Note: the PDK is modified. The flow below ran on ASAP7 with modified .lib files, in which the cells' delays, pin capacitances and power were randomly rescaled. The results are therefore not those of the original ASAP7. The other PDK files (.lef, .gds, wire RC) are unchanged.

===== config.mk =====
export PLATFORM = asap7
export DESIGN_NAME = systolic_mult_array
export DESIGN_NICKNAME = d
export VERILOG_FILES = /design/src/rtl/systolic_mult_array.sv
export SDC_FILE = /design/constraint.sdc
export NUM_CORES = 1
export LEC_CHECK = 0
export BC_NLDM_LIB_FILES = /design/modified/asap7sc7p5t_AO_RVT_FF_nldm_211120.lib /design/modified/asap7sc7p5t_INVBUF_RVT_FF_nldm_220122.lib /design/modified/asap7sc7p5t_OA_RVT_FF_nldm_211120.lib /design/modified/asap7sc7p5t_SIMPLE_RVT_FF_nldm_211120.lib /design/modified/asap7sc7p5t_SEQ_RVT_FF_nldm_220123.lib
export BUFFER_PORTS_ARGS = -buffer_cell BUFx4_ASAP7_75t_R
export CAP_MARGIN = 20
export CORE_MARGIN = 2.5
export CORE_UTILIZATION = 35
export CORNER = BC
export DETAILED_ROUTE_END_ITERATION = 16
export GPL_ROUTABILITY_DRIVEN = 0
export SLEW_MARGIN = 0
export SYNTH_ARGS = -nofsm -noshare
export SYNTH_HDL_FRONTEND = slang
export SYNTH_SLANG_ARGS = --single-unit

===== constraint.sdc =====
# times in ps, capacitances in fF
create_clock -name clk -period 244 [get_ports clk]
set_input_delay 73.2 -clock clk [delete_from_list [all_inputs] [get_ports clk]]
set_output_delay 73.2 -clock clk [all_outputs]
set_load 0.5 [all_outputs]

===== src/rtl/systolic_mult_array.sv =====
// systolic_mult_array: pipelined bit-level systolic multiplier with skewed operand
// entry, signed/unsigned mode, pass-through tag and valid/ready backpressure.
module systolic_mult_array #(
    parameter int WIDTH = 4,
    parameter int TAG_W = 4
) (
    input  logic               clk,
    input  logic               rst_n,
    input  logic               in_valid,
    output logic               in_ready,
    input  logic [WIDTH-1:0]   in_a,
    input  logic [WIDTH-1:0]   in_b,
    input  logic               in_signed,
    input  logic [TAG_W-1:0]   in_tag,
    output logic               out_valid,
    input  logic               out_ready,
    output logic [2*WIDTH-1:0] out_p,
    output logic [TAG_W-1:0]   out_tag,
    output logic               busy
);
    localparam int PW  = 2 * WIDTH;
    localparam int LAT = 2 * WIDTH + 1;
    localparam int MD  = LAT - 1;

    logic                adv;
    logic [WIDTH-1:0]    ma_d, mb_d, ma, mb;
    logic                neg_d;
    logic [MD-1:0]       v, neg;
    logic [TAG_W-1:0]    tag [MD];
    logic [WIDTH-1:0]    ska, skb;
    logic [WIDTH-1:0]    a_in [WIDTH];
    logic [WIDTH-1:0]    b_in [WIDTH];
    logic [PW-1:0]       s_nx [WIDTH][WIDTH];
    logic [PW-1:0]       s_q  [WIDTH][WIDTH];
    logic [WIDTH-1:0]    a_q  [WIDTH-1];
    logic [WIDTH-2:0]    b_q  [WIDTH];
    logic                fix_v;
    logic [PW-1:0]       fix_p;
    logic [TAG_W-1:0]    fix_tag;

    assign adv      = !out_valid || out_ready;
    assign in_ready = adv;
    assign busy     = |v || fix_v || out_valid;

    // Signed operands enter the array as magnitudes; the product sign travels alongside.
    always_comb begin
        ma_d  = '0;
        mb_d  = '0;
        neg_d = 1'b0;
        if (in_valid) begin
            ma_d  = (in_signed && in_a[WIDTH-1]) ? -in_a : in_a;
            mb_d  = (in_signed && in_b[WIDTH-1]) ? -in_b : in_b;
            neg_d = in_signed && (in_a[WIDTH-1] ^ in_b[WIDTH-1]);
        end
    end

    // Input register plus the valid/sign/tag side-band that shadows the array wavefront.
    always_ff @(posedge clk) begin
        if (!rst_n) begin
            ma  <= '0;
            mb  <= '0;
            v   <= '0;
            neg <= '0;
            for (int i = 0; i < MD; i++) tag[i] <= '0;
        end else if (adv) begin
            ma     <= ma_d;
            mb     <= mb_d;
            v      <= {v[MD-2:0], in_valid};
            neg    <= {neg[MD-2:0], neg_d};
            tag[0] <= in_valid ? in_tag : '0;
            for (int i = 1; i < MD; i++) tag[i] <= tag[i-1];
        end
    end

    for (genvar i = 0; i < WIDTH; i++) begin : g_skew
        if (i == 0) begin : g_none
            assign ska[0] = ma[0];
            assign skb[0] = mb[0];
        end else begin : g_dly
            logic [i-1:0] da, db;
            // Bit i waits i cycles so it meets its partner bit at cell (r,c) on cycle r+c.
            always_ff @(posedge clk) begin
                if (!rst_n) begin
                    da <= '0;
                    db <= '0;
                end else if (adv) begin
                    da[0] <= ma[i];
                    db[0] <= mb[i];
                    for (int j = 1; j < i; j++) begin
                        da[j] <= da[j-1];
                        db[j] <= db[j-1];
                    end
                end
            end
            assign ska[i] = da[i-1];
            assign skb[i] = db[i-1];
        end
    end

    // A bits flow down columns, B bits flow right along rows, column sums flow down
    // and the bottom row merges them left to right so the corner holds the product.
    for (genvar r = 0; r < WIDTH; r++) begin : g_row
        for (genvar c = 0; c < WIDTH; c++) begin : g_col
            logic [PW-1:0] s_in;
            if (r == 0) begin : g_top
                assign a_in[r][c] = ska[c];
                assign s_in       = '0;
            end else begin : g_mid
                assign a_in[r][c] = a_q[r-1][c];
                if (r == WIDTH - 1 && c > 0) begin : g_merge
                    assign s_in = s_q[r-1][c] + s_q[r][c-1];
                end else begin : g_down
                    assign s_in = s_q[r-1][c];
                end
            end
            if (c == 0) begin : g_left
                assign b_in[r][c] = skb[r];
            end else begin : g_right
                assign b_in[r][c] = b_q[r][c-1];
            end
            assign s_nx[r][c] = s_in + (PW'(a_in[r][c] & b_in[r][c]) << (r + c));
        end
    end

    // PE state: running sums and the forwarded operand bits.
    always_ff @(posedge clk) begin
        if (!rst_n) begin
            for (int i = 0; i < WIDTH; i++)
                for (int j = 0; j < WIDTH; j++) s_q[i][j] <= '0;
            for (int i = 0; i < WIDTH - 1; i++) a_q[i] <= '0;
            for (int i = 0; i < WIDTH; i++) b_q[i] <= '0;
        end else if (adv) begin
            for (int i = 0; i < WIDTH; i++)
                for (int j = 0; j < WIDTH; j++) s_q[i][j] <= s_nx[i][j];
            for (int i = 0; i < WIDTH - 1; i++) a_q[i] <= a_in[i];
            for (int i = 0; i < WIDTH; i++) b_q[i] <= b_in[i][WIDTH-2:0];
        end
    end

    // Sign restore stage followed by the output register held under backpressure.
    always_ff @(posedge clk) begin
        if (!rst_n) begin
            fix_v     <= 1'b0;
            fix_p     <= '0;
            fix_tag   <= '0;
            out_valid <= 1'b0;
            out_p     <= '0;
            out_tag   <= '0;
        end else if (adv) begin
            fix_v     <= v[MD-1];
            fix_p     <= neg[MD-1] ? -s_q[WIDTH-1][WIDTH-1] : s_q[WIDTH-1][WIDTH-1];
            fix_tag   <= tag[MD-1];
            out_valid <= fix_v;
            out_p     <= fix_p;
            out_tag   <= fix_tag;
        end
    end
endmodule


===== asap7_excerpts/config.mk =====
# Some lines of asap7/config.mk
# A value set with ?= is a default, which the design's own settings replace.
export DONT_USE_CELLS          = *x1p*_ASAP7* *xp*_ASAP7*
export DONT_USE_CELLS          += SDF* ICG*
export IO_PLACER_H             ?= M4
export IO_PLACER_V             ?= M5
export PLACE_DENSITY ?= 0.60
export MIN_ROUTING_LAYER       ?= M2
export MIN_CLK_ROUTING_LAYER   ?= M4
export MAX_ROUTING_LAYER       ?= M7

===== asap7_excerpts/tech.lef =====
# Some lines of asap7/lef/asap7_tech_1x_201209.lef
LAYER M2
  TYPE ROUTING ;
  DIRECTION HORIZONTAL ;
  WIDTH 0.018 ;
  PITCH 0.045 0.036 ;
END M2
LAYER M3
  TYPE ROUTING ;
  DIRECTION VERTICAL ;
  PITCH 0.036 ;
  WIDTH 0.018 ;
END M3
LAYER M4
  TYPE ROUTING ;
  DIRECTION HORIZONTAL ;
  PITCH 0.048 ;
  WIDTH 0.024 ;
END M4
LAYER M5
  TYPE ROUTING ;
  DIRECTION VERTICAL ;
  PITCH 0.048 ;
  WIDTH 0.024 ;
END M5
LAYER M6
  TYPE ROUTING ;
  DIRECTION HORIZONTAL ;
  PITCH 0.064 ;
  WIDTH 0.032 ;
END M6
LAYER M7
  TYPE ROUTING ;
  DIRECTION VERTICAL ;
  PITCH 0.064 ;
  WIDTH 0.032 ;
  TYPE ROUTING ;
  DIRECTION VERTICAL ;
END M7
# Some lines of asap7/lef/asap7sc7p5t_28_R_1x_220121a.lef
SITE asap7sc7p5t
  CLASS CORE ;
  SIZE 0.054 BY 0.270 ;
END asap7sc7p5t

===== asap7_excerpts/setRC.tcl =====
# Some lines of asap7/setRC.tcl
# Resistance in kohm and capacitance in fF, per um of wire. Final timing uses extracted values instead.
set_layer_rc -layer M2 -resistance 4.62311E-02 -capacitance 1.84542E-01
set_layer_rc -layer M3 -resistance 3.63251E-02 -capacitance 1.53955E-01
set_layer_rc -layer M4 -resistance 2.03083E-02 -capacitance 1.89434E-01
set_layer_rc -layer M5 -resistance 1.93005E-02 -capacitance 1.71593E-01
set_layer_rc -layer M6 -resistance 1.18619E-02 -capacitance 1.76146E-01
set_layer_rc -layer M7 -resistance 1.25311E-02 -capacitance 1.47030E-01
set_wire_rc -signal -resistance 3.23151E-02 -capacitance 1.73323E-01
set_wire_rc -clock -resistance 5.13971E-02 -capacitance 1.44549E-01

===== asap7_excerpts/modified/cells.lib =====
/* Modified .lib (not the original ASAP7 values) */
/* Excerpt of the modified library that the flow read. Cells: for some kinds of gate, the type with
   the most total area after synthesis of the first run. It also covers part of the worst setup path
   after layout of the first run. Delay tables are given for some arcs of that path, cut to the rows
   and columns near its slews and loads. The other tables are samples, cut to their first index
   points. Units and nominal conditions, the same in each file, are given once. Other cells,
   attributes and tables are omitted. */
/* /design/modified/asap7sc7p5t_AO_RVT_FF_nldm_211120.lib (modified) */
library (asap7sc7p5t_AO_RVT_FF_nldm_211120) {
  delay_model : table_lookup;
  capacitive_load_unit (1,ff);
  leakage_power_unit : "1pW";
  time_unit : "1ps";
  voltage_unit : "1V";
  input_threshold_pct_fall : 50;
  input_threshold_pct_rise : 50;
  nom_voltage : 0.77;
  output_threshold_pct_fall : 50;
  output_threshold_pct_rise : 50;
  slew_lower_threshold_pct_fall : 10;
  slew_lower_threshold_pct_rise : 10;
  slew_upper_threshold_pct_fall : 90;
  slew_upper_threshold_pct_rise : 90;
  lu_table_template (delay_template_7x7_x1) {
    variable_1 : input_net_transition;
    variable_2 : total_output_net_capacitance;
  }
  cell (AO32x1_ASAP7_75t_R) {
    area : 0.11664;
    leakage_power () {
      value : 123.195;
    }
    pin (Y) {
      direction : output;
      function : "(A1 * A2 * A3) + (B1 * B2)";
      timing () {
        related_pin : "A1";
        timing_sense : positive_unate;
        timing_type : combinational;
        cell_rise (delay_template_7x7_x1) {
          index_1 ("5, 10");
          index_2 ("0.72, 1.44, 2.88");
          values ( \
            "12.1778, 14.1213, 17.4319", \
            "13.1611, 15.1003, 18.4167" \
          );
        }
      }
    }
    pin (A1) {
      direction : input;
      capacitance : 0.605967;
    }
    pin (A2) {
      direction : input;
      capacitance : 0.512013;
    }
    pin (A3) {
      direction : input;
      capacitance : 0.564018;
    }
    pin (B1) {
      direction : input;
      capacitance : 0.529641;
    }
    pin (B2) {
      direction : input;
      capacitance : 0.482967;
    }
  }
}
/* /design/modified/asap7sc7p5t_INVBUF_RVT_FF_nldm_220122.lib (modified) */
library (asap7sc7p5t_INVBUF_RVT_FF_nldm_211120) {
  lu_table_template (delay_template_7x7_x1) {
    variable_1 : input_net_transition;
    variable_2 : total_output_net_capacitance;
  }
  cell (BUFx2_ASAP7_75t_R) {
    area : 0.0729;
    leakage_power () {
      value : 132.207;
    }
    pin (Y) {
      direction : output;
      function : "A";
    }
    pin (A) {
      direction : input;
      capacitance : 0.657828;
    }
  }
  cell (BUFx6f_ASAP7_75t_R) {
    area : 0.1458;
    pin (Y) {
      direction : output;
      function : "A";
      timing () {
        related_pin : "A";
        timing_sense : positive_unate;
        timing_type : combinational;
        cell_fall (delay_template_7x7_x1) {
          index_1 ("5, 10");
          index_2 ("2.88, 5.76");
          values ( \
            "13.7613, 15.6857", \
            "15.7708, 17.6812" \
          );
        }
      }
    }
    pin (A) {
      direction : input;
      capacitance : 1.5198;
    }
  }
  cell (INVx1_ASAP7_75t_R) {
    area : 0.04374;
    leakage_power () {
      value : 35.8778;
    }
    pin (Y) {
      direction : output;
      function : "!A";
    }
    pin (A) {
      direction : input;
      capacitance : 0.663205;
    }
  }
  cell (INVx2_ASAP7_75t_R) {
    area : 0.05832;
    pin (Y) {
      direction : output;
      function : "!A";
      timing () {
        related_pin : "A";
        timing_sense : negative_unate;
        timing_type : combinational;
        cell_fall (delay_template_7x7_x1) {
          index_1 ("5, 10, 20");
          index_2 ("1.44, 2.88, 5.76");
          values ( \
            "3.93735, 5.45989, 8.43841", \
            "4.91823, 6.77623, 9.81781", \
            "6.1845, 8.66417, 12.4529" \
          );
        }
      }
    }
    pin (A) {
      direction : input;
      capacitance : 1.28084;
    }
  }
}
/* /design/modified/asap7sc7p5t_OA_RVT_FF_nldm_211120.lib (modified) */
library (asap7sc7p5t_OA_RVT_FF_nldm_211120) {
  lu_table_template (delay_template_7x7_x1) {
    variable_1 : input_net_transition;
    variable_2 : total_output_net_capacitance;
  }
  power_lut_template (power_template_7x7_x1) {
    variable_1 : input_transition_time;
    variable_2 : total_output_net_capacitance;
  }
  cell (OA211x2_ASAP7_75t_R) {
    area : 0.11664;
    leakage_power () {
      value : 104.376;
    }
    pin (Y) {
      direction : output;
      function : "(A1 * B * C) + (A2 * B * C)";
      timing () {
        related_pin : "A1";
        timing_sense : positive_unate;
        timing_type : combinational;
        cell_rise (delay_template_7x7_x1) {
          index_1 ("5, 10, 20");
          index_2 ("1.44, 2.88");
          values ( \
            "22.65, 26.0249", \
            "24.3111, 27.574", \
            "27.5092, 30.8513" \
          );
        }
      }
      internal_power () {
        related_pin : "C";
        when : "(!A1 * A2 * B)";
        rise_power (power_template_7x7_x1) {
          index_1 ("5, 10");
          index_2 ("1.44, 2.88");
          values ( \
            "0.261221, 0.26805", \
            "0.258798, 0.265396" \
          );
        }
      }
    }
    pin (A1) {
      direction : input;
      capacitance : 0.573636;
    }
    pin (A2) {
      direction : input;
      capacitance : 0.604644;
    }
    pin (B) {
      direction : input;
      capacitance : 0.463238;
    }
    pin (C) {
      direction : input;
      capacitance : 0.474097;
    }
  }
}
/* /design/modified/asap7sc7p5t_SIMPLE_RVT_FF_nldm_211120.lib (modified) */
library (asap7sc7p5t_SIMPLE_RVT_FF_nldm_250407) {
  lu_table_template (delay_template_7x7) {
    variable_1 : input_net_transition;
    variable_2 : total_output_net_capacitance;
  }
  power_lut_template (power_template_7x7) {
    variable_1 : input_transition_time;
    variable_2 : total_output_net_capacitance;
  }
  cell (AND4x1_ASAP7_75t_R) {
    area : 0.10206;
    cell_leakage_power : 114.396;
    leakage_power () {
      value : 114.396;
    }
    pin (Y) {
      direction : output;
      function : "(A * B * C * D)";
      timing () {
        related_pin : "B";
        timing_sense : positive_unate;
        timing_type : combinational;
        cell_rise (delay_template_7x7) {
          index_1 ("5, 10, 20, 40");
          index_2 ("0.72, 1.44, 2.88");
          values ( \
            "15.8614, 18.1181, 21.8892", \
            "16.5735, 18.8245, 22.5934", \
            "18.1091, 20.3553, 24.1245", \
            "20.5289, 22.8397, 26.6899" \
          );
        }
      }
    }
    pin (A) {
      direction : input;
      capacitance : 0.677318;
    }
    pin (B) {
      direction : input;
      capacitance : 0.632275;
    }
    pin (C) {
      direction : input;
      capacitance : 0.630474;
    }
    pin (D) {
      direction : input;
      capacitance : 0.648958;
    }
  }
  cell (FAx1_ASAP7_75t_R) {
    area : 0.20412;
    cell_leakage_power : 162.882;
    leakage_power () {
      value : 162.882;
    }
    pin (CON) {
      direction : output;
      function : "(!A * !B) + (!A * !CI) + (!B * !CI)";
      timing () {
        related_pin : "A";
        timing_sense : negative_unate;
        timing_type : combinational;
        cell_rise (delay_template_7x7) {
          index_1 ("5, 10");
          index_2 ("0.72, 1.44");
          values ( \
            "10.3941, 13.1912", \
            "11.3963, 14.2028" \
          );
        }
      }
    }
    pin (SN) {
      direction : output;
      function : "(A * B * !CI) + (A * !B * CI) + (!A * B * CI) + (!A * !B * !CI)";
    }
    pin (A) {
      direction : input;
      capacitance : 2.32934;
    }
    pin (B) {
      direction : input;
      capacitance : 2.55586;
    }
    pin (CI) {
      direction : input;
      capacitance : 1.88247;
    }
  }
  cell (NAND2x1_ASAP7_75t_R) {
    area : 0.08748;
    cell_leakage_power : 76.6739;
    leakage_power () {
      value : 76.6739;
    }
    pin (Y) {
      direction : output;
      function : "(!A) + (!B)";
      timing () {
        related_pin : "A";
        timing_sense : negative_unate;
        timing_type : combinational;
        cell_rise (delay_template_7x7) {
          index_1 ("5, 10, 20");
          index_2 ("0.72, 1.44, 2.88");
          values ( \
            "6.9019, 8.68391, 12.1479", \
            "8.36064, 10.1533, 13.6409", \
            "10.9419, 13.0749, 16.7" \
          );
        }
      }
      internal_power () {
        related_pin : "B";
        rise_power (power_template_7x7) {
          index_1 ("5, 10, 20");
          index_2 ("0.72, 1.44");
          values ( \
            "0.31079, 0.339794", \
            "0.283459, 0.308623", \
            "0.273797, 0.288851" \
          );
        }
      }
    }
    pin (A) {
      direction : input;
      capacitance : 0.992662;
    }
    pin (B) {
      direction : input;
      capacitance : 0.994106;
    }
  }
  cell (NOR2x1_ASAP7_75t_R) {
    area : 0.08748;
    cell_leakage_power : 83.9474;
    leakage_power () {
      value : 83.9474;
    }
    pin (Y) {
      direction : output;
      function : "(!A * !B)";
      timing () {
        related_pin : "A";
        timing_sense : negative_unate;
        timing_type : combinational;
        cell_rise (delay_template_7x7) {
          index_1 ("5, 10");
          index_2 ("0.72, 1.44, 2.88");
          values ( \
            "7.34494, 9.38989, 13.3896", \
            "8.66425, 10.7745, 14.7941" \
          );
        }
      }
    }
    pin (A) {
      direction : input;
      capacitance : 1.11123;
    }
    pin (B) {
      direction : input;
      capacitance : 1.12627;
    }
  }
  cell (OR3x1_ASAP7_75t_R) {
    area : 0.08748;
    cell_leakage_power : 112.85;
    leakage_power () {
      value : 112.85;
    }
    pin (Y) {
      direction : output;
      function : "(A) + (B) + (C)";
      timing () {
        related_pin : "A";
        timing_sense : positive_unate;
        timing_type : combinational;
        cell_rise (delay_template_7x7) {
          index_1 ("5, 10");
          index_2 ("0.72, 1.44, 2.88");
          values ( \
            "7.28944, 8.80825, 11.655", \
            "8.31631, 9.83704, 12.6893" \
          );
        }
      }
    }
    pin (A) {
      direction : input;
      capacitance : 0.607936;
    }
    pin (B) {
      direction : input;
      capacitance : 0.570264;
    }
    pin (C) {
      direction : input;
      capacitance : 0.601029;
    }
  }
  cell (XNOR2x2_ASAP7_75t_R) {
    area : 0.16038;
    cell_leakage_power : 183.694;
    leakage_power () {
      value : 183.694;
    }
    pin (Y) {
      direction : output;
      function : "(A * B) + (!A * !B)";
      timing () {
        related_pin : "A";
        timing_sense : non_unate;
        timing_type : combinational;
        cell_rise (delay_template_7x7) {
          index_1 ("5, 10");
          index_2 ("1.44, 2.88");
          values ( \
            "19.6985, 21.8526", \
            "20.7962, 22.9553" \
          );
        }
      }
    }
    pin (A) {
      direction : input;
      capacitance : 1.0606;
    }
    pin (B) {
      direction : input;
      capacitance : 0.994053;
    }
  }
}
/* /design/modified/asap7sc7p5t_SEQ_RVT_FF_nldm_220123.lib (modified) */
library (asap7sc7p5t_SEQ_RVT_FF_nldm_220123) {
  lu_table_template (delay_template_7x7) {
    variable_1 : input_net_transition;
    variable_2 : total_output_net_capacitance;
  }
  power_lut_template (passive_power_template_7x1) {
    variable_1 : input_transition_time;
  }
  cell (DFFHQNx1_ASAP7_75t_R) {
    area : 0.2916;
    leakage_power () {
      value : 171.796;
    }
    pin (QN) {
      direction : output;
      function : "IQN";
    }
    pin (CLK) {
      direction : input;
      capacitance : 0.50113;
      internal_power () {
        when : "(!D * !QN)";
        fall_power (passive_power_template_7x1) {
          index_1 ("5, 10, 20");
          values ( \
            "0.729938, 0.724046, 0.718802" \
          );
        }
      }
    }
    pin (D) {
      direction : input;
      capacitance : 0.596496;
    }
    ff (IQN,IQNN) {
      clocked_on : "CLK";
      next_state : "!D";
    }
  }
  cell (DFFHQNx2_ASAP7_75t_R) {
    area : 0.30618;
    pin (QN) {
      direction : output;
      function : "IQN";
      timing () {
        related_pin : "CLK";
        timing_sense : non_unate;
        timing_type : rising_edge;
        cell_rise (delay_template_7x7) {
          index_1 ("10, 20");
          index_2 ("5.76, 11.52");
          values ( \
            "37.1977, 44.4353", \
            "39.0684, 46.2981" \
          );
        }
      }
    }
    pin (CLK) {
      direction : input;
      capacitance : 0.501081;
    }
    pin (D) {
      direction : input;
      capacitance : 0.596691;
    }
    ff (IQN,IQNN) {
      clocked_on : "CLK";
      next_state : "!D";
    }
  }
}

Results with the modified .lib:
* Yosys cells after proc, flatten, opt, wreduce, memory -nomap -nowiden
Memories as Yosys holds them, arrays and structs flattened. A register that Yosys moved wholly into a read port is not among the register bits.
Index checks and enable logic that the tools add are counted.
** Word-level totals
- Bits in registers :: 58
- Bits in writable memories :: 184
- Output and inout bits :: 15
- Word-level logic and storage cells :: 136
- Memories :: 4
** Operators by class
- Add/subtract/negate cells :: 18
- Muxes and demuxes :: 42
- Bitwise logic cells :: 48
- Reduce and logical (&&, ||, !) cells :: 9
** Memory list
- s_q :: words 4, width 32, read ports 4, clocked after Yosys merged registers in 0, write ports 4, line 34 : logic [PW-1:0] s_q [WIDTH][WIDTH];
- tag :: words 8, width 4, read ports 8, clocked after Yosys merged registers in 1, write ports 8, line 29 : logic [TAG_W-1:0] tag [MD];
- a_q :: words 3, width 4, read ports 3, clocked after Yosys merged registers in 0, write ports 3, line 35 : logic [WIDTH-1:0] a_q [WIDTH-1];
- b_q :: words 4, width 3, read ports 4, clocked after Yosys merged registers in 0, write ports 4, line 36 : logic [WIDTH-2:0] b_q [WIDTH];
** Operators by type and width (count)
- $mux W8 :: 17
- $mux W4 :: 16
- $or A1 B1 Y1 :: 31
- $add A8 B4 Y8 :: 3
- $add A8 B5 Y8 :: 3
- $add A8 B8 Y8 :: 3
- $add A8 B3 Y8 :: 2
- $add A8 B6 Y8 :: 2
- $and A1 B1 Y1 :: 16
- $mux W3 :: 4
- $add A8 B2 Y8 :: 1
- $add A8 B7 Y8 :: 1
- $neg A4 Y4 :: 2
- $neg A8 Y8 :: 1
- $reduce_or A8 Y1 :: 1
- $mux W1 :: 5
- $logic_and A1 B1 Y1 :: 3
- $logic_or A1 B1 Y1 :: 3
- $logic_not A1 Y1 :: 2
- $xor A1 B1 Y1 :: 1

* Longest topological paths before layout
Gate-level depths: netlist of the first run.
- Word-level depth :: 6
- Mapped depth :: 8
- Mapped depth without buffers :: 6

* Worst setup path after synthesis of the first run
No wires, ideal clock.
- Kind :: input to output
- Start point :: in out_ready
- End point :: out in_ready
- Arrival :: 136.5 ps
- Slack :: 34.3 ps
- Cell stages on the path :: 4
- Path buffers :: 2
- Path through :: NOR2x2 > INVx2 > BUFx6f > BUFx3
** On the way
- Longest elaborated chain between the ends :: 1
** Ends and longest elaborated chain
- start: declaration :: line 16 : input logic out_ready,
- $logic_or A1 B1 Y1 :: line 41 : assign adv = !out_valid || out_ready;
- end: declaration :: line 10 : output logic in_ready,
No other way between the ends.

* Final worst setup path of the first run
- Start point :: reg out_valid
- End point :: out busy
** On the way
- Longest elaborated chain between the ends :: 1
** Ends and longest elaborated chain
- start: declaration :: line 15 : output logic out_valid,
- start signal: assignment :: line 153 : out_valid <= fix_v;
- $logic_or A1 B1 Y1 :: line 43 : assign busy = |v || fix_v || out_valid;
- end: declaration :: line 19 : output logic busy
No other way between the ends.

* The excerpt's cells in the synthesized netlist of the first run
** Instances and area
- DFFHQNx1 :: count 172, area of all instances 50.155 um2
- OA211x2 :: count 128, area of all instances 14.930 um2
- NAND2x1 :: count 131, area of all instances 11.460 um2
- INVx1 :: count 99, area of all instances 4.330 um2
- OR3x1 :: count 32, area of all instances 2.799 um2
- BUFx2 :: count 34, area of all instances 2.479 um2
- AO32x1 :: count 17, area of all instances 1.983 um2
- XNOR2x2 :: count 10, area of all instances 1.604 um2
- NOR2x1 :: count 17, area of all instances 1.487 um2
- FAx1 :: count 5, area of all instances 1.021 um2
- AND4x1 :: count 8, area of all instances 0.816 um2
- BUFx6f :: count 1, area of all instances 0.146 um2
- INVx2 :: count 1, area of all instances 0.058 um2
- other types (18) :: count 91, area of all instances 10.221 um2
- total :: count 746, area of all instances 103.489 um2

* Cell delays on the worst setup path of the routed design of the first run
With extracted wires. A load is pins plus wire; the timer also models wire resistance, so a delay can differ from the table's value at that load.
** Launch
- Kind :: register to output
- Clock arrival at the launching flip-flop :: 77.5 ps
** Arc by arc
- DFFHQNx2 :: pins CLK->QN, edges rise->rise, input wire delay 0.0 ps, slew at the input 15.2 ps, fanout 4, load capacitance 6.19 fF, cell delay 38.3 ps, output arrival 115.8 ps
- AND4x1 :: pins B->Y, edges rise->rise, input wire delay 0.5 ps, slew at the input 23.0 ps, fanout 1, load capacitance 0.72 fF, cell delay 18.4 ps, output arrival 134.7 ps
- AND4x1 :: pins B->Y, edges rise->rise, input wire delay 0.1 ps, slew at the input 8.1 ps, fanout 1, load capacitance 1.41 fF, cell delay 18.4 ps, output arrival 153.2 ps
- INVx2 :: pins A->Y, edges rise->fall, input wire delay 0.1 ps, slew at the input 11.3 ps, fanout 1, load capacitance 1.79 fF, cell delay 5.5 ps, output arrival 158.7 ps
- BUFx6f :: pins A->Y, edges fall->fall, input wire delay 0.2 ps, slew at the input 6.7 ps, fanout 1, load capacitance 0.78 fF, cell delay 13.0 ps, output arrival 172.0 ps
** End of the path
- Arrival :: 172.1 ps
- Required time :: 170.8 ps
- Slack :: -1.3 ps

Results with the modified .lib:
==> results of run 1 <==
cells in the mapped netlist (all sizes together), types with 4 or more instances:
master and n:
AND2 5, AND3 5, AND4 8, AO21 4, AO32 17, AOI21 7
BUF 55, DFFHQN 172, FA 5, INV 100, NAND2 131, NOR2 18
OA21 14, OA211 128, OAI21 10, OAI22 4, OR2 4, OR3 32
XNOR2 10, XOR2 7
layer usage:
metal / vias up / global-route usage (%)
M1: 2541 / -
M2: 3242 / 9.74
M3: 156 / 7.59
M4: 29 / 1.61
M5: 0 / 1.07
M6: 0 / 0
M7: - / 0
through the flow:
stage | TNS (ps) | cell area, um^2
floorplan | 0 | 103
global placement | 0 | 108
detailed placement | 0 | 108
CTS | -4.79 | 115
global route | -9.11 | 115
finish | -1.28 | 115
registers in the layout (all words and copies together) (netlist names):
register and count:
a_q 12, ma 4, g_skew.g_dly.da 6, g_skew.g_dly.db 6, fix_p 8, tag 32, out_valid 1, out_p 8
s_q 54, mb 4, out_tag 4, b_q 12, fix_v 1, v 8, neg 8, fix_tag 4
repair_timing:
action,4_1_cts,5_1_grt
gates resized for setup,5,1
gates cloned,0,0
endpoints found under the setup margin,2,2
setup buffers,1,0
pin swaps,2,0
power by group:
| group | switching [mW] | internal (mW) | leakage, nW |
|---|---|---|---|
| logic | 0.0351 | 0.0427 | 53.7 |
| registers | 0.00743 | 1.08 | 32.3 |
| clock network | 0.426 | 0.914 | 9.21 |
worst register-to-register path: stages, from the launching register on:
cell	delay (ps)
DFFHQNx2	39
NOR2x2	16
INVx3	10
BUFx6f	30
OA21x2	60
NOR2x1	8
final cells by class:
cell class	count	area [um^2]	area share, %
Sequential cell	172	50.2	43.7
Clock buffer	26	5.93	5.17
Multi-Input combinational cell	419	44.4	38.6
Clock inverter	6	0.554	0.482
Inverter	100	4.42	3.85
Tap cell	124	3.62	3.15
Timing Repair Buffer	53	5.82	5.06
final timing paths:
path | start | endpoint | slack, ps | depth (start not counted)
max reg2reg | out_valid$_SDFFE_PN0P_ | s_q[3][27]$_SDFFCE_PN0P_ | 71 | 5
min | in_tag[2] | tag[0][2]$_SDFFCE_PN0P_ | 14 | 2
max | out_valid$_SDFFE_PN0P_ | busy | -1 | 4
min reg2reg | s_q[3][31]$_SDFFCE_PN0P_ | s_q[3][31]$_SDFFCE_PN0P_ | 27 | 1
cell families after synthesis:
kind of cell	count (synthesis)	share of synthesized area [%]
and+or+nand+nor	204	17.5
DFF	172	48.5
AOI/OAI and AO/OA	190	21.4
adders and majority gates	8	1.37
xor gates and xnor gates	17	2.63
buffers and inverters	155	8.66
==> results.txt, run 1 <==
Net Count, Synth -> 768
pin count of the biggest net entering global routing -> 52
Cells after Synth -> 746
failing checks -> negative setup slack
critical path arrival -> 172 ps
Die Span X -> 22.2 um
Setup Skew -> 4.79 ps
most frequent cells in the layout -> DFFHQNx1 (171), NAND2x1 (131), OA211x2 (128)
Synth area leader -> DFFHQNx1
CTS tree -> built
Seq cells post-synth -> 172
grt ovf -> 0
Slew headroom -> 70.0%
Detail Route Antenna Nets -> 0
WL final -> 1630 um
crit start category -> flip-flop
final hold vios -> 0
hold slack -> 13.9 ps
Nets -> 785
Die Footprint -> 493 um^2
Slowest cell on crit path -> DFFHQNx2
# IOs -> 32
Tot Pwr -> 2.50 mW
Max VDD drop -> 8.27 mV
Post-synth ARST share -> 0%
Max Fanout on Critical Path -> 4
crit path kind -> reg2out
Avg Cell Area, Syn -> 0.139 um^2
CP top delay family -> flip-flops
final cell count without fillers -> 900
DR vias/cell -> 6.63
WL/cell -> 1.81 um
row count -> 62
fillers -> 1315
DRT M2 WL -> 759 um
Tmin final -> 245 ps
CTS buffer count -> 17
hold_buf cts -> 0
1st-iter DRT viols -> 189
Fmax -> 4080 MHz
Slew Viols, Final -> 0
worst setup margin -> -1.28 ps
Clock Pin Slew Worst Setup and Hold Paths -> 16 ps
sequential share of the synthesized area -> 48.5%
Area contributors post-synth -> DFFHQNx1 (48%), OA211x2 (14%), NAND2x1 (11%)
Vias -> 5968
Hold Path Class -> in2reg
clock sinks -> 172
maxcap violations -> 0
pre-CTS setup slack -> 11.8 ps
ys flop type -> DFFHQNx1
M3 WL post-DR -> 750 um
CP Capture Type -> primary output
n_diodes -> 0
port bufs -> 31
CP Buf/Inv Count -> 2
Setup Viol. Count Final -> 1
RSZ-0062 raised after global routing -> yes
commonest non-fill, non-tap cell in the layout -> DFFHQNx1
slew at the pin closest to its max-slew limit -> 96.0 ps
chip height -> 22.2 um
drt drc -> 0
vias in the first global route -> 5359
first-pass GRT wire length -> 2640 um
crit share post-route -> 101%
post-DP HPWL -> 1100 um
Layout area overhead -> 11.0%
layout cell share with drive strength beyond 1 -> 33.9%
top-area cell type share of the netlist area -> 48.5%
latest clock arrival within the worst-skew pair -> 78 ps
gr usage total -> 4.10%
Core Box Area -> 287 um^2
CTS max path bufs -> 2
router iterations before antenna repair -> 4
crit-path cells -> AND4x1 > AND4x1 > INVx2 > BUFx6f
final core occ -> 40.1%
M4 WL -> 96 um
CTS HTree Levels -> 4
synthesized cell area -> 103 um^2
most frequent CP cell -> AND4x1
initial cell density of the core -> 36.1%
required time of the critical path -> 171 ps
Leak -> 95.3 nW
synth warn -> 1
outcome -> finished, violations left
Root Driver -> BUFx4
max layer used -> M5
placed insts -> 867
PD cells -> 21800 nW/um^2
slowest stage delay, CP -> 38 ps
post-synthesis cell type count -> 31
Power figures use the tool's default switching activity.
==> run 2: changes to the inputs <==
--- a/config.mk
+++ b/config.mk
@@ -13,6 +13,7 @@
 export CORNER = BC
 export DETAILED_ROUTE_END_ITERATION = 16
 export GPL_ROUTABILITY_DRIVEN = 0
+export REMOVE_ABC_BUFFERS = 1
 export SLEW_MARGIN = 0
 export SYNTH_ARGS = -nofsm -noshare
 export SYNTH_HDL_FRONTEND = slang
Results with the modified .lib:
==> run 2 against run 1 <==
The run still ends with negative setup slack unresolved; non-clock buffer count up 6; register-to-register slack worse by 59 ps; die area is the same; first-iteration DRC count rose by 2.1%; clock power is 18% lower; hold slack got worse by 0.68 ps; clock skew is 0.19 ps higher; utilization is 0.28 points lower.
==> results.txt, run 2 (synthesized netlist as in run 1, its figures left out) <==
outcome -> finished, violations left (unchanged)
failing checks -> negative setup slack (unchanged)
hold slack -> 13.2 ps (was 13.9 ps)
Setup Skew -> 4.98 ps (was 4.79 ps)
slowest stage delay, CP -> 39 ps (was 38 ps)
1st-iter DRT viols -> 193 (was 189)
post-DP HPWL -> 1100 um (about the same)
PD cells -> 19800 nW/um^2 (was 21800 nW/um^2)
M4 WL -> 91 um (was 96 um)
chip height -> 22.2 um (unchanged)
worst hold start -> in_tag[0] (was in_tag[2])
pin count of the biggest net entering global routing -> 80 (was 52)
WL final -> 1630 um (about the same)
Slew Viols, Final -> 0 (unchanged)
layout cell share with drive strength beyond 1 -> 34.2% (was 33.9%)
Die Span X -> 22.2 um (unchanged)
gr usage total -> 4.15% (was 4.10%)
Vias -> 6081 (was 5968)
Fmax -> 4020 MHz (was 4080 MHz)
latest clock arrival within the worst-skew pair -> 79 ps (was 78 ps)
router iterations before antenna repair -> 6 (was 4)
Root Driver -> BUFx4 (unchanged)
Tmin final -> 248 ps (was 245 ps)
crit share post-route -> 102% (was 101%)
CTS tree -> built (unchanged)
# IOs -> 32 (unchanged)
clock sinks -> 172 (unchanged)
M3 WL post-DR -> 733 um (was 750 um)
Layout area overhead -> 10.2% (was 11.0%)
n_diodes -> 0 (unchanged)
Core Box Area -> 287 um^2 (unchanged)
maxcap violations -> 0 (unchanged)
final hold vios -> 0 (unchanged)
Setup Viol. Count Final -> 1 (unchanged)
largest registers -> s_q: 54 flops, tag: 32 flops (unchanged)
CTS HTree Levels -> 4 (unchanged)
CTS max path bufs -> 2 (unchanged)
Setup TNS -> -4.46 ps (was -1.28 ps)
vias in the first global route -> 5409 (was 5359)
commonest non-fill, non-tap cell in the layout -> DFFHQNx1 (unchanged)
first-pass GRT wire length -> 2670 um (was 2640 um)
grt ovf -> 0 (unchanged)
critical path arrival -> 175 ps (was 172 ps)
Max Fanout on Critical Path -> 4 (unchanged)
drt drc -> 0 (unchanged)
Crit. Startpoint -> out_valid$_SDFFE_PN0P_ (unchanged)
initial cell density of the core -> 36.1% (unchanged)
Leak -> 94.3 nW (was 95.3 nW)
CTS buffer count -> 17 (unchanged)
port bufs -> 31 (unchanged)
max reg flops -> 54 (unchanged)
Slowest cell on crit path -> DFFHQNx2 (unchanged)
pre-CTS setup slack -> 14.7 ps (was 11.8 ps)
crit path kind -> reg2out (unchanged)
crit-path cells -> AND4x1 > AND4x1 > INVx1 > BUFx4f (was AND4x1 > AND4x1 > INVx2 > BUFx6f)
DR vias/cell -> 6.72 (was 6.63)
CP top delay family -> flip-flops (unchanged)
CP Capture Type -> primary output (unchanged)
Detail Route Antenna Nets -> 0 (unchanged)
Max VDD drop -> 6.01 mV (was 8.27 mV)
Die Footprint -> 493 um^2 (unchanged)
fillers -> 1333 (was 1315)
Hold Path Class -> in2reg (unchanged)
DRT M2 WL -> 773 um (was 759 um)
row count -> 62 (unchanged)
Nets -> 791 (was 785)
slew at the pin closest to its max-slew limit -> 167 ps (was 96.0 ps)
Worst R2R Start -> out_valid$_SDFFE_PN0P_ (unchanged)
RSZ-0062 raised after global routing -> yes (unchanged)
crit start category -> flip-flop (unchanged)
Slew headroom -> 48.0% (was 70.0%)
most frequent cells in the layout -> DFFHQNx1 (171), NAND2x1 (131), OA211x2 (128) (unchanged)
worst setup margin -> -4.46 ps (was -1.28 ps)
Clock Pin Slew Worst Setup and Hold Paths -> 16 ps (about the same)
CP Buf/Inv Count -> 2 (unchanged)
most frequent CP cell -> AND4x1 (unchanged)
WL/cell -> 1.80 um (was 1.81 um)
largest register by flop count -> s_q (unchanged)
required time of the critical path -> 171 ps (about the same)
-- run 2: per-layer routing --
metal | vias up | track usage (%)
M1 | 2552 | -
M3 | 157 | 7.42
M2 | 3341 | 10.1
M6 | 0 | 0
M5 | 2 | 1.25
M7 | - | 0
M4 | 29 | 1.58
-- run 2: area by class of cell --
| class | instances | area (um^2) | share of cell area [%] |
|---|---|---|---|
| clock buffers | 23 | 4.52 | 3.96 |
| clock inverters | 8 | 0.627 | 0.550 |
| inverters | 100 | 4.42 | 3.87 |
| multi-input cells | 419 | 44.4 | 38.9 |
| flip-flops and latches | 172 | 50.2 | 44.0 |
| well taps | 124 | 3.62 | 3.17 |
| repair buffers | 59 | 6.34 | 5.56 |
-- run 2: through the flow --
step           instances  utilization [%]  power [mW]  instance area (um^2)
2_1_floorplan        691                -        1.16                  98.9
3_3_place_gp         870             37.9        1.20                   109
3_5_place_dp         870             37.9        1.20                   109
4_1_cts              902             39.7        2.27                   114
5_1_grt              905             39.8        2.31                   114
6_report             905             39.8        2.26                   114
-- run 2: worst paths after layout --
| kind | endpoint | slack [ps] | cells past startpoint |
|---|---|---|---|
| max | busy | -4 | 4 |
| min | tag[0][0]$_SDFFCE_PN0P_ | 13 | 2 |
| max reg2reg | s_q[2][19]$_SDFFCE_PN0P_ | 12 | 6 |
| min reg2reg | s_q[3][31]$_SDFFCE_PN0P_ | 27 | 1 |
-- run 2: report_power, final --
group | switching, mW | internal [mW]
clock | 0.408 | 0.690
combinational | 0.0353 | 0.0421
sequential | 0.00728 | 1.07
total | 0.451 | 1.81
-- run 2: timing repair --
item | in CTS | in global routing
hold buffers | 0 | 0
setup buffers | 1 | 3
pin swaps | 3 | 2
endpoints found under the setup margin | 2 | 2
gates resized for setup | 4 | 0
==> run 3: changes to the inputs <==
==> constraint.sdc (replaced) <==
# times in ps, capacitances in fF
create_clock -name clk -period 244 [get_ports clk]
set_input_delay 73.2 -clock clk [delete_from_list [all_inputs] [get_ports clk]]
set_output_delay 73.2 -clock clk [all_outputs]
set_load 10 [all_outputs]
Results with the modified .lib:
==> run 3 against run 2 <==
The run still ends with negative setup slack unresolved; cell area grew 1.1%; setup slack worse by 3.5 ps; utilization is 0.42 points higher; register-to-register slack gained 33 ps; combinational power grew 9.6%; hold slack worse by 1.1 ps; total power increased by 0.62%; routed wire length rose by 0.43%; critical path type unchanged; critical endpoint unchanged.
==> results.txt, run 3 (synthesized netlist as in run 1, its figures left out) <==
final instance area -> 115 um^2 (was 114 um^2)
post-DP HPWL -> 1120 um (was 1100 um)
R2R cell count -> 7 (was 6)
crit start category -> flip-flop (unchanged)
maxcap violations -> 0 (unchanged)
max reg flops -> 54 (unchanged)
crit share post-route -> 103% (was 102%)
Tmin final -> 252 ps (was 248 ps)
M3 WL post-DR -> 722 um (was 733 um)
reg2reg end -> tag[2][3]$_SDFFCE_PN0P_ (was s_q[2][19]$_SDFFCE_PN0P_)
worst setup margin -> -7.96 ps (was -4.46 ps)
Die Span X -> 22.2 um (unchanged)
RSZ-0062 raised after global routing -> yes (unchanged)
Crit. Startpoint -> out_valid$_SDFFE_PN0P_ (unchanged)
gr usage total -> 4.11% (was 4.15%)
largest register by flop count -> s_q (unchanged)
first-pass GRT wire length -> 2640 um (was 2670 um)
required time of the critical path -> 171 ps (about the same)
Setup TNS -> -13.9 ps (was -4.46 ps)
chip height -> 22.2 um (unchanged)
CTS max path bufs -> 2 (unchanged)
CTS HTree Levels -> 4 (unchanged)
Max VDD drop -> 5.83 mV (was 6.01 mV)
row count -> 62 (unchanged)
PD cells -> 19700 nW/um^2 (was 19800 nW/um^2)
DR vias/cell -> 6.63 (was 6.72)
Vias -> 6050 (was 6081)
clock sinks -> 172 (unchanged)
Core Box Area -> 287 um^2 (unchanged)
FF-to-FF setup slack -> 45 ps (was 12 ps)
Tot Pwr -> 2.27 mW (was 2.26 mW)
# IOs -> 32 (unchanged)
max layer used -> M5
latest clock arrival within the worst-skew pair -> 81 ps (was 79 ps)
CP Capture Type -> primary output (unchanged)
most frequent cells in the layout -> DFFHQNx1 (171), NAND2x1 (131), OA211x2 (128) (unchanged)
commonest non-fill, non-tap cell in the layout -> DFFHQNx1 (unchanged)
Worst R2R Start -> out_valid$_SDFFE_PN0P_ (unchanged)
Fmax -> 3970 MHz (was 4020 MHz)
CTS buffer count -> 17 (unchanged)
1st-iter DRT viols -> 181 (was 193)
Hold Path Class -> in2reg (unchanged)
Setup Viol. Count Final -> 2 (was 1)
n_diodes -> 0 (unchanged)
WL final -> 1630 um (about the same)
initial cell density of the core -> 36.1% (unchanged)
Worst Setup EP -> busy (unchanged)
hold path depth -> 2 (unchanged)
slew at the pin closest to its max-slew limit -> 71.9 ps (was 167 ps)
Nets -> 797 (was 791)
drt drc -> 0 (unchanged)
Setup Skew -> 8.05 ps (was 4.98 ps)
failing checks -> negative setup slack (unchanged)
final hold vios -> 0 (unchanged)
layout cell share with drive strength beyond 1 -> 34.9% (was 34.2%)
Root Driver -> BUFx4 (unchanged)
crit path kind -> reg2out (unchanged)
Clock Pin Slew Worst Setup and Hold Paths -> 19 ps (was 16 ps)
largest registers -> s_q: 54 flops, tag: 32 flops (unchanged)
hold_buf cts -> 0 (unchanged)
Slew Viols, Final -> 0 (unchanged)
outcome -> finished, violations left (unchanged)
CTS tree -> built (unchanged)
M4 WL -> 103 um (was 91 um)
Leak -> 95.1 nW (was 94.3 nW)
Detail Route Antenna Nets -> 0 (unchanged)
grt ovf -> 0 (unchanged)
DRT M2 WL -> 780 um (was 773 um)
Layout area overhead -> 11.4% (was 10.2%)
Slew headroom -> 77.5% (was 48.0%)
critical path arrival -> 179 ps (was 175 ps)
Die Footprint -> 493 um^2 (unchanged)
pin count of the biggest net entering global routing -> 42 (was 80)
dpl cell area -> 109 um^2 (unchanged)
port bufs -> 31 (unchanged)
vias in the first global route -> 5404 (was 5409)
Max Fanout on Critical Path -> 3 (was 4)
WL/cell -> 1.79 um (was 1.80 um)
router iterations before antenna repair -> 4 (was 6)
run 3: critical path, stage by stage, from the launching register on:
cell and delay (ps):
DFFHQNx2 35, AND4x1 18, AND4x1 19, INVx2 5
BUFx6f 18
run 3: metrics by stage:
step | hold WS [ps] | util, % | worst slack [ps] | std cells
2_1_floorplan | 26.0 | - | -327 | 691
3_3_place_gp | 26.8 | 37.9 | 19.5 | 872
3_5_place_dp | 26.9 | 37.9 | 19.5 | 872
4_1_cts | 9.21 | 40.1 | -10.7 | 907
5_1_grt | 6.42 | 40.2 | -16.0 | 912
6_report | 12.1 | 40.2 | -7.96 | 912
run 3: what timing repair did:
item / in CTS / in global routing
resized for setup: 6 / 0
setup buffers: 3 / 5
pin swaps: 4 / 1
endpoints found under the setup margin: 2 / 2
run 3: how the worst min path moves through the flow:
stage                                           to                startpoint  slack, ps
after floorplan           s_q[3][31]$_SDFFCE_PN0P_  s_q[3][31]$_SDFFCE_PN0P_         26
after global placement    s_q[3][31]$_SDFFCE_PN0P_  s_q[3][31]$_SDFFCE_PN0P_         27
after detailed placement  s_q[3][31]$_SDFFCE_PN0P_  s_q[3][31]$_SDFFCE_PN0P_         27
after CTS                  tag[0][1]$_SDFFCE_PN0P_                 in_tag[1]          9
after global routing       tag[0][0]$_SDFFCE_PN0P_                 in_tag[0]          6
final                      tag[0][1]$_SDFFCE_PN0P_                 in_tag[1]         12
run 3: layout make-up:
cell class                 instances  area [um^2]
clock inverter                    12         1.79
clock buffer                      20         4.10
fill                            1315          171
multi-input combinational        419         44.4
tap                              124         3.62
timing repair buffer              65         6.81
inverter                         100         4.42
sequential                       172         50.2
run 3: routing by layer:
metal | up-vias | GRT usage (%)
M3 | 179 | 7.31
M4 | 30 | 1.59
M2 | 3276 | 10.1
M5 | 0 | 1.17
M6 | 0 | 0
M1 | 2565 | -
M7 | - | 0
run 3: power breakdown:
| group | internal, mW | total [mW] | switching (mW) |
|---|---|---|---|
| Combinational | 0.0453 | 0.0848 | 0.0394 |
| Sequential | 1.07 | 1.08 | 0.00708 |
| Clock | 0.661 | 1.11 | 0.445 |
